`src/rtl/uart_response_serializer.sv`:
```
// Serializes a 1-4 byte response word MSB first into the UART TX FIFO, honouring back-pressure with a stall timeout.
// RESPONSE_CHECKSUM_EN appends an XOR checksum byte after the data bytes.
module uart_response_serializer #(
   parameter int unsigned STALL_TIMEOUT = 1023,
   parameter int unsigned COUNT_WIDTH   = 16
) (
   input  logic                   clk,
   input  logic                   reset,
   input  logic                   word_valid,
   output logic                   word_ready,
   input  logic [31:0]            word_data,
   input  logic [1:0]             word_bytes_m1,
   input  logic                   uart_tx_full,
   output logic                   uart_write,
   output logic [7:0]             uart_data,
   output logic                   busy,
   output logic                   stall_error,
   input  logic                   error_clear,
   output logic [COUNT_WIDTH-1:0] frame_count
);
   localparam int SW = (STALL_TIMEOUT < 2) ? 1 : $clog2(STALL_TIMEOUT + 1);

   typedef enum logic [1:0] {IDLE, SEND, CHKSUM} state_t;

   state_t        state_q;
   logic [31:0]   shift_q;
   logic [1:0]    cnt_q;
   logic [SW-1:0] stall_q;
   logic [7:0]    last_q;
   logic          sending;
   logic          timeout;
`ifdef RESPONSE_CHECKSUM_EN
   logic [7:0]    xor_q;
`endif

   assign sending    = (state_q == SEND) || (state_q == CHKSUM);
   assign uart_write = sending && !uart_tx_full;
   // Fires on the cycle whose stall would bring the count to STALL_TIMEOUT.
   assign timeout    = (STALL_TIMEOUT != 0) && (stall_q == SW'(STALL_TIMEOUT - 1));

   always_comb begin
      uart_data = last_q;
      if (state_q == SEND) begin
         uart_data = shift_q[31:24];
      end
`ifdef RESPONSE_CHECKSUM_EN
      else if (state_q == CHKSUM) begin
         uart_data = xor_q;
      end
`endif
   end

   always_ff @(posedge clk) begin
      if (reset) begin
         state_q     <= IDLE;
         word_ready  <= 1'b1;
         busy        <= 1'b0;
         stall_error <= 1'b0;
         frame_count <= '0;
         shift_q     <= '0;
         cnt_q       <= '0;
         stall_q     <= '0;
         last_q      <= '0;
`ifdef RESPONSE_CHECKSUM_EN
         xor_q       <= '0;
`endif
      end else begin
         if (error_clear) begin
            stall_error <= 1'b0;
         end
         if (uart_write) begin
            last_q  <= uart_data;
            stall_q <= '0;
         end else if (sending) begin
            stall_q <= stall_q + 1'b1;
         end

         case (state_q)
            IDLE: begin
               if (word_valid) begin
                  // Left-align: shift by 8*(3-n), and 3-n equals ~n for a 2-bit n.
                  shift_q    <= word_data << {~word_bytes_m1, 3'b000};
                  cnt_q      <= word_bytes_m1;
                  stall_q    <= '0;
                  state_q    <= SEND;
                  word_ready <= 1'b0;
                  busy       <= 1'b1;
`ifdef RESPONSE_CHECKSUM_EN
                  xor_q      <= '0;
`endif
               end
            end
            SEND: begin
               if (uart_write) begin
                  shift_q <= shift_q << 8;
                  cnt_q   <= cnt_q - 1'b1;
`ifdef RESPONSE_CHECKSUM_EN
                  xor_q   <= xor_q ^ uart_data;
                  if (cnt_q == 2'd0) begin
                     state_q <= CHKSUM;
                  end
`else
                  if (cnt_q == 2'd0) begin
                     state_q     <= IDLE;
                     word_ready  <= 1'b1;
                     busy        <= 1'b0;
                     frame_count <= frame_count + 1'b1;
                  end
`endif
               end else if (timeout) begin
                  state_q     <= IDLE;
                  word_ready  <= 1'b1;
                  busy        <= 1'b0;
                  stall_error <= 1'b1;
                  stall_q     <= '0;
               end
            end
            CHKSUM: begin
               if (uart_write) begin
                  state_q     <= IDLE;
                  word_ready  <= 1'b1;
                  busy        <= 1'b0;
                  frame_count <= frame_count + 1'b1;
               end else if (timeout) begin
                  state_q     <= IDLE;
                  word_ready  <= 1'b1;
                  busy        <= 1'b0;
                  stall_error <= 1'b1;
                  stall_q     <= '0;
               end
            end
            default: begin
               state_q    <= IDLE;
               word_ready <= 1'b1;
               busy       <= 1'b0;
            end
         endcase
      end
   end
endmodule

```
`config.mk`:
```
export PLATFORM = ihp-sg13g2
export DESIGN_NAME = uart_response_serializer
export DESIGN_NICKNAME = d
export VERILOG_FILES = /design/src/rtl/uart_response_serializer.sv
export SDC_FILE = /design/constraint.sdc
export NUM_CORES = 1
export LEC_CHECK = 0
export BUFFER_PORTS_ARGS = -buffer_cell sg13g2_buf_4
export CORE_ASPECT_RATIO = 1.2
export CORE_MARGIN = 25
export CORE_UTILIZATION = 35
export CTS_CLUSTER_DIAMETER = 200
export DETAILED_ROUTE_END_ITERATION = 10
export GPL_ROUTABILITY_DRIVEN = 0
export MAX_ROUTING_LAYER = Metal4
export PLACE_DENSITY = 0.61
export SLEW_MARGIN = 40
export SYNTH_ARGS = -nofsm -noshare
export SYNTH_HDL_FRONTEND = slang
export SYNTH_SLANG_ARGS = --single-unit
```
`constraint.sdc`:
```
create_clock -name clk -period 1.2 [get_ports clk]
set_clock_uncertainty 0.15 [all_clocks]
set_input_delay 0.24 -clock clk [delete_from_list [all_inputs] [get_ports clk]]
set_output_delay 0.24 -clock clk [all_outputs]
set_load 0.01 [all_outputs]
```
Word-level counts from Yosys, hierarchy flattened. Cells that the tools add are included.

Flip-flop bits (word level): 73. Bits in latches: 0. Memory bits (writable): 0. Memory bits (read-only): 0. Input bits: 39. Logic and storage cells: 72. Memories kept: 0.

Add/subtract/negate cells: 3. Multiply operators: 0. Div/mod/pow operators: 0. $lt $le $gt $ge: 0. Equality and inequality tests: 8. Shifts and indexed selects: 1. Multiplexer cells: 39. Bitwise logic cells: 1. Reduce and logical (&&, ||, !) cells: 11.

Operators by type and width (count): 32-bit two-way mux (2); 32-bit one-hot mux with 2 select lines (1); 10-bit two-way mux (5); 16-bit two-way mux (3); 16-bit one-hot mux with 2 select lines (1); 32-bit by 5-bit << shifter with 32-bit output (1); 10-bit one-hot mux with 2 select lines (1); 16-bit by 1-bit adder with 16-bit output (second input constant) (1); 1-bit two-way mux (14); 2-bit two-way mux (7); 10-bit by 1-bit adder with 10-bit output (second input constant) (1); 10-bit equality test (second input constant) (1); 8-bit two-way mux (1); 2-bit inequality test (second input constant) (3); 1-bit one-hot mux with 3 select lines (2); 2-bit one-hot mux with 3 select lines (1); 2-bit logical NOT (2); 2-bit one-hot mux with 2 select lines (1); 4-bit AND reduction (1); 2-bit nonzero test (2); 3-bit by 2-bit inequality test with 1-bit output (second input constant) (1); 3-bit AND reduction (1); 2-bit by 1-bit equality test with 1-bit output (second input constant) (1); 2-bit equality test (second input constant) (1); other kinds (8) (8).

Longest topological paths before layout. Gate-level depths: netlist of run 1.

Word-level depth: 7. Depth in mapped cells: 8. Mapped depth without buffers: 4.

Worst setup path after synthesis of run 1. Ideal clock, no wire load.

Kind: input port to flip-flop. Start point: input uart_tx_full. End point: register frame_count[15]. Data arrival time: 996 ps. Data required time: 928 ps. Slack: -68 ps. Stages: 6. Buffers on the path: 2. Cell sequence: buf_16 -> nor3_2 -> nand3_1 -> buf_4 -> nor4_2 -> mux2_1.

Word-level cells in the longest chain between the ends: 4.

RTL lines: from (decl) (RTL line 13) `input logic uart_tx_full,`; 1-bit logical NOT (*) (RTL line 37) `assign uart_write = sending && !uart_tx_full;`; 1-bit logical AND (*) (RTL line 37); 2-bit inequality test (no line); 4-bit AND reduction (no line) (*); to (signal assigned) (RTL line 107) `frame_count <= frame_count + 1'b1;`; to (signal assigned) (RTL line 123) `frame_count <= frame_count + 1'b1;`; to (decl) (RTL line 19) `output logic [COUNT_WIDTH-1:0] frame_count`.

Every way passes the cells marked *; elsewhere a longest branch is shown, timed or not. A chain may end at the register's enable or synchronous reset.

==> results of run 1 <==
==> registers in the layout, indices dropped and copies added (netlist names) <==
register / count
word_ready: 1
frame_count: 16
shift_q: 32
busy: 1
cnt_q: 2
stall_error: 1
stall_q: 10
last_q: 8
==> area by class of cell <==
class | instances | area [sq um]
Fill cell | 1184 | 10030
Multi-Input combinational cell | 320 | 3551
Sequential cell | 71 | 3482
Timing Repair Buffer | 165 | 2054
Clock buffer | 17 | 749.3
Tie cell | 71 | 515.3
Inverter | 18 | 103.4
Clock inverter | 9 | 48.99
==> critical path: cells and delay by family (launching register included) <==
family | cells | cell delay, ns
buffers and inverters | 3 | 0.23
DFF | 1 | 0.20
muxes | 1 | 0.16
==> power groups by stage <==
stage	Combinational (mW)	Clock [mW]	Sequential, mW
2_1_floorplan	0.390	0	3.39
3_3_place_gp	0.625	0	3.40
3_5_place_dp	0.632	0	3.40
4_1_cts	0.674	2.89	3.37
5_1_grt	0.780	2.98	3.38
6_report	0.708	2.84	3.37
==> path summary, 6_finish.rpt <==
kind / end / slack (ns) / cells past startpoint / from
setup reg to reg: shift_q[10] / -0.07 / 7 / busy
setup / recovery: uart_data[7] / -0.08 / 4 / busy
hold reg to reg: shift_q[19] / 0.14 / 2 / shift_q[19]
hold / removal: shift_q[6] / 0.01 / 3 / word_data[6]
==> stage by stage <==
step	std cells	util	power [mW]
after floorplan	519	-	3.778
after global placement	627	0.4545	4.023
after detailed placement	627	0.4545	4.033
after CTS	665	0.5033	6.935
after global routing	671	0.5116	7.143
final	671	0.5116	6.915
==> kinds of logic after synthesis <==
kind of cell	Yosys count	share of synthesized area
muxes	46	0.1147
and+or+nand+nor	153	0.1768
AOI/OAI and AO/OA	106	0.1494
xor gates and xnor gates	15	0.02922
other	1	0.0009740
DFF	71	0.4668
buffers and inverters	57	0.06209
==> repair_timing <==
item,4_1_cts,5_1_grt
setup buffers,6,7
endpoints found under the hold margin,7,0
setup endpoints to repair,45,55
resized for setup,10,25
pin swaps,1,15
hold buffers,7,0
==> layout by cell type, fill, tap and decap left out, drive strengths merged <==
| master | netlist | final |
|---|---|---|
| or3 | 4 | 4 |
| nor3 | 8 | 8 |
| and3 | 1 | 1 |
| nand2b | 18 | 18 |
| nand3b | 1 | 1 |
| xnor2 | 7 | 7 |
| mux4 | 1 | 1 |
| nand4 | 4 | 4 |
| a21oi | 29 | 29 |
| dlygate4sd3 | 0 | 7 |
| dfrbpq | 71 | 71 |
| a22oi | 14 | 14 |
| nor4 | 2 | 2 |
| nor2 | 39 | 39 |
| and4 | 3 | 3 |
| a221oi | 20 | 20 |
| a21o | 5 | 5 |
| tiehi | 1 | 71 |
| o21ai | 38 | 38 |
| mux2 | 45 | 45 |
| buf | 39 | 175 |
| and2 | 5 | 5 |
| nor2b | 7 | 7 |
| inv | 18 | 27 |
| xor2 | 8 | 8 |
| nand2 | 52 | 52 |
| or4 | 1 | 1 |
| nand3 | 8 | 8 |
==> routing by layer <==
metal | vias up | GRT usage | share of wire
Metal1 | 2002 | - | -
Metal2 | 1580 | 0.1425 | 0.56
Metal3 | 66 | 0.08048 | 0.41
Metal4 | 0 | 0.0003440 | 0.033
Metal5 | - | - | 0
==> impl_metrics.csv, run 1 <==
group,metric,value,unit
clocking,cts_buffers,17,
logic_synthesis,synth.most_common_cell,"dfrbpq_1",
die,core_area,0.02053,sq mm
timing,setup_violations,34,
route,routedWlPerCell,22.47,um
route,viasPerCell,5.437,
logic_synthesis,synth_common_cells,"dfrbpq_1 (71), nand2_1 (52), mux2_1 (45)",
timing,fin_crit_sh,1.063,
pwr,netSwitchingFraction,0.1714,
clocking,clkTransAtPathRegs,0.03,ns
clocking,htreeDepth,4,
logic_synthesis,yosysTopAreaCellShare,0.4668,
route,drt_iter0_drc,203,
setup_path,path_class,"flop to output pin",
global_route,gr-total-overflow,0,
pwr,intPower,5.729,mW
clocking,clk_latency,0.29,ns
pwr,switchingPower,1.185,mW
setup_path,path_cells,"buf_8, buf_16, mux2_1, buf_4",
route,dr.pass1.iters,4,
route,wl_metal2,8.411,mm
clocking,cts_root_buf,"buf_8",
timing,hold_viol,0,
setup_path,path_max_fanout,8,
place,io_buffers,66,
pwr,p_seq_frac,0.487,
logic_synthesis,yosysWarningCount,1,
die,fp.dieW,183.2,um
logic_synthesis,synth_area_leaders,"dfrbpq_1 (47%), mux2_1 (11%), nand2_1 (5.1%), o21ai_1 (4.6%), a221oi_1 (3.9%)",
die,die_h,209.8,um
setup_path,crit_arrival,0.89,ns
setup_path,cpPeakStageDelay,0.20,ns
global_route,grt_pass1_wl,23.73,mm
clocking,cts.sinks,71,
timing,holdWs,0.01141,ns
place,post-place-ws,-0.07267,ns
place,placed_area,0.009331,sq mm
logic_synthesis,synth_cell_types,32,
logic_synthesis,syn_area_per_cell,16.60,sq um
route,drt-total-wl,15.08,mm
global_route,antenna_found_initial,0,
finish,area_growth,40.95,%
logic_synthesis,ys_ff_latch,71,
route,num_vias,3648,
route,routed-wl-metal3,6.170,mm
setup_path,cp.required,0.81,ns
pwr,power_frac_comb,0.102,
route,drcViolationCount,0,
die,rows,41,
timing,fmaxAchievable,0.7838,GHz
logic_synthesis,syn-cell-area,0.007452,sq mm
timing,maxSlewViolCount,0,
die,tapCellCount,0,
place,place_hpwl,12.21,mm
finish,drive_gt1_frac,0.1997,
logic_synthesis,yosysTopAreaCell,"dfrbpq_1",
finish,stdcell_area,0.01050,sq mm
setup_path,cp-end-kind,"output pin",
setup_path,slowest_stage,"dfrbpq_2",
global_route,grtUsageTotal,0.07495,
die,initial_core_util,0.3629,
pwr,vdd_drop_max,34.35,mV
timing,finalCriticalPeriod,1.276,ns
pwr,clkPwrFrac,0.410,
die,die_area,0.03844,sq mm
pwr,leakagePower,699.3,nW
timing,maxSlewHeadroom,0.9173,
pwr,power.density,658.3,mW/mm^2
die,io_pins,67,
status,violations,"fanout limit, setup timing",
finish,diodes,0,
timing,rsz0062_at_grt,"yes",
global_route,grt_pass1_vias,3759,
route,ant_nets,0,
run,cap_violations,0,
logic_synthesis,ys_seq_area_frac,0.4668,
timing,drv_fanout,1,
logic_synthesis,syn_inst,449,
timing,setup-tns-final,-1.279,ns
hold_path,hp-class,"input port to flop",
clocking,clock_path_buffers,2,
clocking,cts_tree,"done",
status,status,"finished with violations",
finish,nets,703,
setup_path,cp-start-kind,"flop",
global_route,grt_max_degree,17,
route,wl_metal4,498,um
timing,tightest_slew,0.2074,ns
logic_synthesis,ys.flop_type,"dfrbpq_1",
timing,fin_ws,-0.07579,ns
Note: power is estimated with default switching activity, not from simulation.
==> run 2: changes to the inputs <==
--- a/config.mk
+++ b/config.mk
@@ -7,13 +7,12 @@
 export LEC_CHECK = 0
 export BUFFER_PORTS_ARGS = -buffer_cell sg13g2_buf_4
 export CORE_ASPECT_RATIO = 1.2
-export CORE_MARGIN = 25
+export CORE_MARGIN = 18
 export CORE_UTILIZATION = 35
 export CTS_CLUSTER_DIAMETER = 200
 export DETAILED_ROUTE_END_ITERATION = 10
 export GPL_ROUTABILITY_DRIVEN = 0
 export MAX_ROUTING_LAYER = Metal4
-export PLACE_DENSITY = 0.61
 export SLEW_MARGIN = 40
 export SYNTH_ARGS = -nofsm -noshare
 export SYNTH_HDL_FRONTEND = slang
==> run 2 against run 1 <==
Effect of this change:
- the flow still finishes with violations (fanout limit, setup timing)
- global-route usage grew 1.5 points
- power grew 0.59%
- non-clock buffer count shrank 1
- die area is 14% lower
==> impl_metrics.csv, run 2 (synthesized netlist as in run 1, its figures left out) <==
group,metric,value,unit
status,status,"finished with violations",
status,violations,"fanout limit, setup timing",
setup_path,path_buf_inv,3,
timing,maxSlewViolCount,0,
clocking,clk_latency,0.29,ns
die,initial_core_util,0.3530,
route,routedWlPerCell,23.11,um
setup_path,regToRegSetupSlack,-0.08,ns
hold_path,hold_path_end,"shift_q[7]",
timing,fmaxAchievable,0.7767,GHz
pwr,finalPower,6.955,mW
finish,drive_gt1_frac,0.2224,
setup_path,cp-end-kind,"output pin",
finish,diodes,0,
setup_path,r2r_cells,7,
route,wl_metal2,8.860,mm
clocking,cts_tree,"done",
finish,largest_reg_flops,32,
die,tapCellCount,0,
route,drt_iter0_drc,186,
global_route,grt_max_degree,17,
timing,maxSlewHeadroom,0.9164,
timing,setup_violations,32,
die,io_pins,67,
clocking,clkTransAtPathRegs,0.03,ns
pwr,vdd_drop_max,5.277,mV
place,placed_area,0.009462,sq mm
hold_path,holdCritStartpoint,"word_data[7]",
route,dr.pass1.iters,4,
finish,regMostFlops,"shift_q",
setup_path,path_cells,"buf_8, buf_8, mux2_1, buf_4",
setup_path,cp.required,0.81,ns
place,placed_cells,627,
clocking,htreeDepth,4,
timing,drv_fanout,1,
route,num_vias,3676,
die,fp.dieW,169.2,um
die,rows,42,
clocking,cts.sinks,71,
timing,holdWs,0.01353,ns
die,die_area,0.03314,sq mm
timing,fin_ws,-0.08754,ns
global_route,grt_pass1_vias,3892,
place,io_buffers,66,
global_route,antenna_found_initial,0,
run,cap_violations,0,
setup_path,timing.rr.start,"busy",
clocking,cts_root_buf,"buf_8",
global_route,grtUsageTotal,0.09025,
finish,nets,702,
setup_path,path_class,"flop to output pin",
finish,area_growth,43.39,%
die,core_area,0.02111,sq mm
die,die_h,195.8,um
route,ant_nets,0,
finish,final_cells,670,
setup_path,rr_endpoint,"shift_q[12]",
setup_path,cp-start-kind,"flop",
pwr,leakagePower,726.8,nW
clocking,cts_buffers,17,
timing,rsz0062_at_grt,"yes",
hold_path,hp-class,"input port to flop",
setup_path,slowest_stage,"dfrbpq_2",
finish,stdcell_area,0.01069,sq mm
finish,utilization,0.5062,
route,viasPerCell,5.487,
place,post-place-ws,-0.1604,ns
timing,tightest_slew,0.2096,ns
place,place_hpwl,12.26,mm
clocking,clock_path_buffers,2,
setup_path,crit_arrival,0.90,ns
finish,fill_cells,1228,
timing,setup-tns-final,-1.329,ns
timing,hold_viol,0,
hold_path,min_delay_path_depth,3,
setup_path,cp-startpoint,"busy",
timing,finalCriticalPeriod,1.288,ns
setup_path,path_max_fanout,8,
route,drcViolationCount,0,
timing,fin_crit_sh,1.073,
setup_path,cpMostUsedCell,"buf_8",
setup_path,cpPeakStageDelay,0.20,ns
finish,reg_top3,"shift_q (32), frame_count (16), stall_q (10)",
setup_path,crit_family,"buffers and inverters",
pwr,power.density,650.9,mW/mm^2
finish,final_cell_mix,"buf_4 (77), tiehi (71), dfrbpq_1 (66)",
route,routed-wl-metal3,6.389,mm
route,drt-total-wl,15.49,mm
global_route,gr-total-overflow,0,
finish,final_common_cell,"buf_4",
global_route,grt_pass1_wl,24.62,mm
route,wl_metal4,234,um
==> run 2: worst min-delay path, stage by stage <==
cell and delay [ns]:
buf_4 0.06, a22oi_1 0.06, nor2_1 0.05
==> run 2: layout make-up <==
type                            instances  area, sq um  share of cell area
Sequential cell                        71         3487              0.3264
Multi-Input combinational cell        320         3565              0.3337
Timing Repair Buffer                  164         2219              0.2077
Clock inverter                          9        48.99            0.004585
Inverter                               18        99.79            0.009339
Tie cell                               71        515.3             0.04823
Clock buffer                           17        749.3             0.07013
==> run 2: power by group <==
part | internal (mW) | switching, mW
clock | 2.01 | 0.823
combinational | 0.408 | 0.336
sequential | 3.33 | 0.0421
total | 5.75 | 1.20
==> run 2: how the worst max path moves through the flow <==
stage	end	slack, ns	depth (start not counted)
finish	uart_data[0]	-0.09	4
global route	uart_data[0]	-0.15	4
CTS	uart_data[0]	-0.11	4
detailed placement	shift_q[28]	-0.16	6
global placement	shift_q[25]	-0.11	7
floorplan	frame_count[15]	-0.03	6
==> run 2: metal layers <==
layer | GRT usage | part of all wire | vias to the layer above
Metal1 | - | - | 1997
Metal2 | 0.1706 | 0.57 | 1625
Metal3 | 0.09766 | 0.41 | 54
Metal4 | 0.0004061 | 0.015 | 0
Metal5 | - | 0 | -
==> run 2: repair_timing <==
action / in CTS / in global routing
endpoints found under the setup margin: 14 / 61
hold buffers: 8 / 0
resized for setup: 14 / 24
setup buffers: 6 / 3
pin swaps: 2 / 16
hold endpoints to repair: 9 / 0
==> run 3: changes to the inputs <==
==> constraint.sdc (replaced) <==
create_clock -name clk -period 1.4 [get_ports clk]
set_clock_uncertainty 0.15 [all_clocks]
set_input_delay 0.28 -clock clk [delete_from_list [all_inputs] [get_ports clk]]
set_output_delay 0.28 -clock clk [all_outputs]
set_load 0.01 [all_outputs]
==> run 3 against run 2 <==
Effect of this change:
- the flow finishes with violations (fanout limit)
- hold slack better by 0.018 ns
- first-iteration DRC count down 2.2%
- flip-flop and latch count unchanged
==> impl_metrics.csv, run 3 (synthesized netlist as in run 1, its figures left out) <==
group,metric,value,unit
timing,hold_viol,0,
route,drt-total-wl,14.43,mm
setup_path,regToRegSetupSlack,0.12,ns
hold_path,holdCritStartpoint,"word_data[4]",
setup_path,cp.required,0.97,ns
pwr,leakagePower,762.3,nW
pwr,finalPower,5.835,mW
timing,rsz0062_at_grt,"yes",
setup_path,cp-start-kind,"flop",
timing,holdWs,0.03131,ns
die,die_h,195.8,um
clocking,clock_path_buffers,2,
finish,largest_reg_flops,32,
timing,maxSlewViolCount,0,
timing,finalCriticalPeriod,1.337,ns
die,io_pins,67,
die,initial_core_util,0.3530,
clocking,cts_setup_buffers,0,
timing,fin_crit_sh,0.9551,
global_route,grtUsageTotal,0.08497,
clocking,htreeDepth,4,
finish,nets,664,
pwr,vdd_drop_max,8.930,mV
setup_path,timing.rr.start,"frame_count[6]",
setup_path,path_class,"flop to output pin",
die,tapCellCount,0,
setup_path,r2r_cells,5,
clocking,cts_tree,"done",
clocking,cts_hold_buffers,0,
timing,setup-tns-final,0,ns
place,place_hpwl,11.55,mm
clocking,cts_root_buf,"buf_8",
route,dr.pass1.iters,4,
die,core_area,0.02111,sq mm
setup_path,rr_endpoint,"frame_count[12]",
global_route,antenna_found_initial,0,
pwr,power.density,591.4,mW/mm^2
timing,setup_violations,0,
clocking,clkTransAtPathRegs,0.03,ns
finish,multi_input_area,0.003509,sq mm
timing,tightest_slew,0.2295,ns
timing,drv_fanout,1,
route,drcViolationCount,0,
global_route,grt_pass1_vias,3751,
global_route,grt_max_degree,17,
setup_path,crit_arrival,0.91,ns
timing,fmaxAchievable,0.7479,GHz
route,ant_nets,0,
finish,final_common_cell,"tiehi",
route,num_vias,3542,
hold_path,hp-class,"input port to flop",
finish,fill_cells,1251,
die,die_area,0.03314,sq mm
finish,seq_area,0.003480,sq mm
finish,diodes,0,
setup_path,cp-end-kind,"output pin",
hold_path,hold_path_end,"shift_q[4]",
route,drt_iter0_drc,182,
finish,drive_gt1_frac,0.1677,
place,io_buffers,66,
die,rows,42,
finish,reg_top3,"shift_q (32), frame_count (16), stall_q (10)",
clocking,clk_latency,0.29,ns
status,status,"finished with violations",
finish,final_cell_mix,"tiehi (71), dfrbpq_1 (70), buf_4 (66)",
status,violations,"fanout limit",
die,fp.dieW,169.2,um
global_route,grt_pass1_wl,23.16,mm
run,cap_violations,0,
timing,maxSlewHeadroom,0.9085,
global_route,gr-total-overflow,0,
clocking,cts_buffers,17,
route,viasPerCell,5.604,
clocking,cts.sinks,71,
finish,regMostFlops,"shift_q",
hold_path,min_delay_path_depth,3,
route,routedWlPerCell,22.84,um
finish,area_growth,32.41,%
setup_path,path_max_fanout,7,
run 3: through the flow:
| stage | cells | cell area [sq um] | setup slack [ns] | util |
|---|---|---|---|---|
| 2_1_floorplan | 519 | 7960 | 0.09228 | - |
| 3_3_place_gp | 606 | 9025 | 0.1061 | 0.4275 |
| 3_5_place_dp | 606 | 9025 | 0.07861 | 0.4275 |
| 4_1_cts | 632 | 9834 | 0.01354 | 0.4659 |
| 5_1_grt | 632 | 9867 | -0.003692 | 0.4674 |
| 6_report | 632 | 9867 | 0.06290 | 0.4674 |
run 3: how the worst max path moves through the flow:
stage | start | to | slack (ns)
floorplan | uart_tx_full | frame_count[15] | 0.09
finish | busy | busy | 0.06
detailed placement | uart_tx_full | shift_q[30] | 0.08
global route | busy | busy | -0.004
CTS | busy | uart_data[4] | 0.01
global placement | uart_tx_full | shift_q[27] | 0.11
run 3: worst max-delay path, stage by stage (launching register included):
cell      delay [ns]
dfrbpq_2        0.24
buf_2           0.14
buf_2           0.12
buf_4           0.11
run 3: final cells by class:
class	count	share of cell area
clock inverter	9	0.004965
sequential	71	0.3527
timing repair buffer	126	0.1486
clock buffer	17	0.07595
tie	71	0.05223
inverter	18	0.009930
multi-input combinational	320	0.3556
run 3: where the power goes:
part           switching [mW]  internal (mW)  total (mW)
logic                   0.259          0.260       0.519
registers              0.0420           2.86        2.90
clock network           0.692           1.73        2.42
total                   0.993           4.84        5.84
run 3: what timing repair did:
item,4_1_cts,5_1_grt
setup endpoints to repair,10,9
pin swaps,0,0
resized for setup,4,5
run 3: layer usage:
layer	track usage	vias to the layer above	wire (um)	share of wire
Metal1	-	1916	-	-
Metal2	0.1635	1568	8380	0.58
Metal3	0.08996	58	5794	0.40
Metal4	0	0	258	0.018
Metal5	-	-	0	0
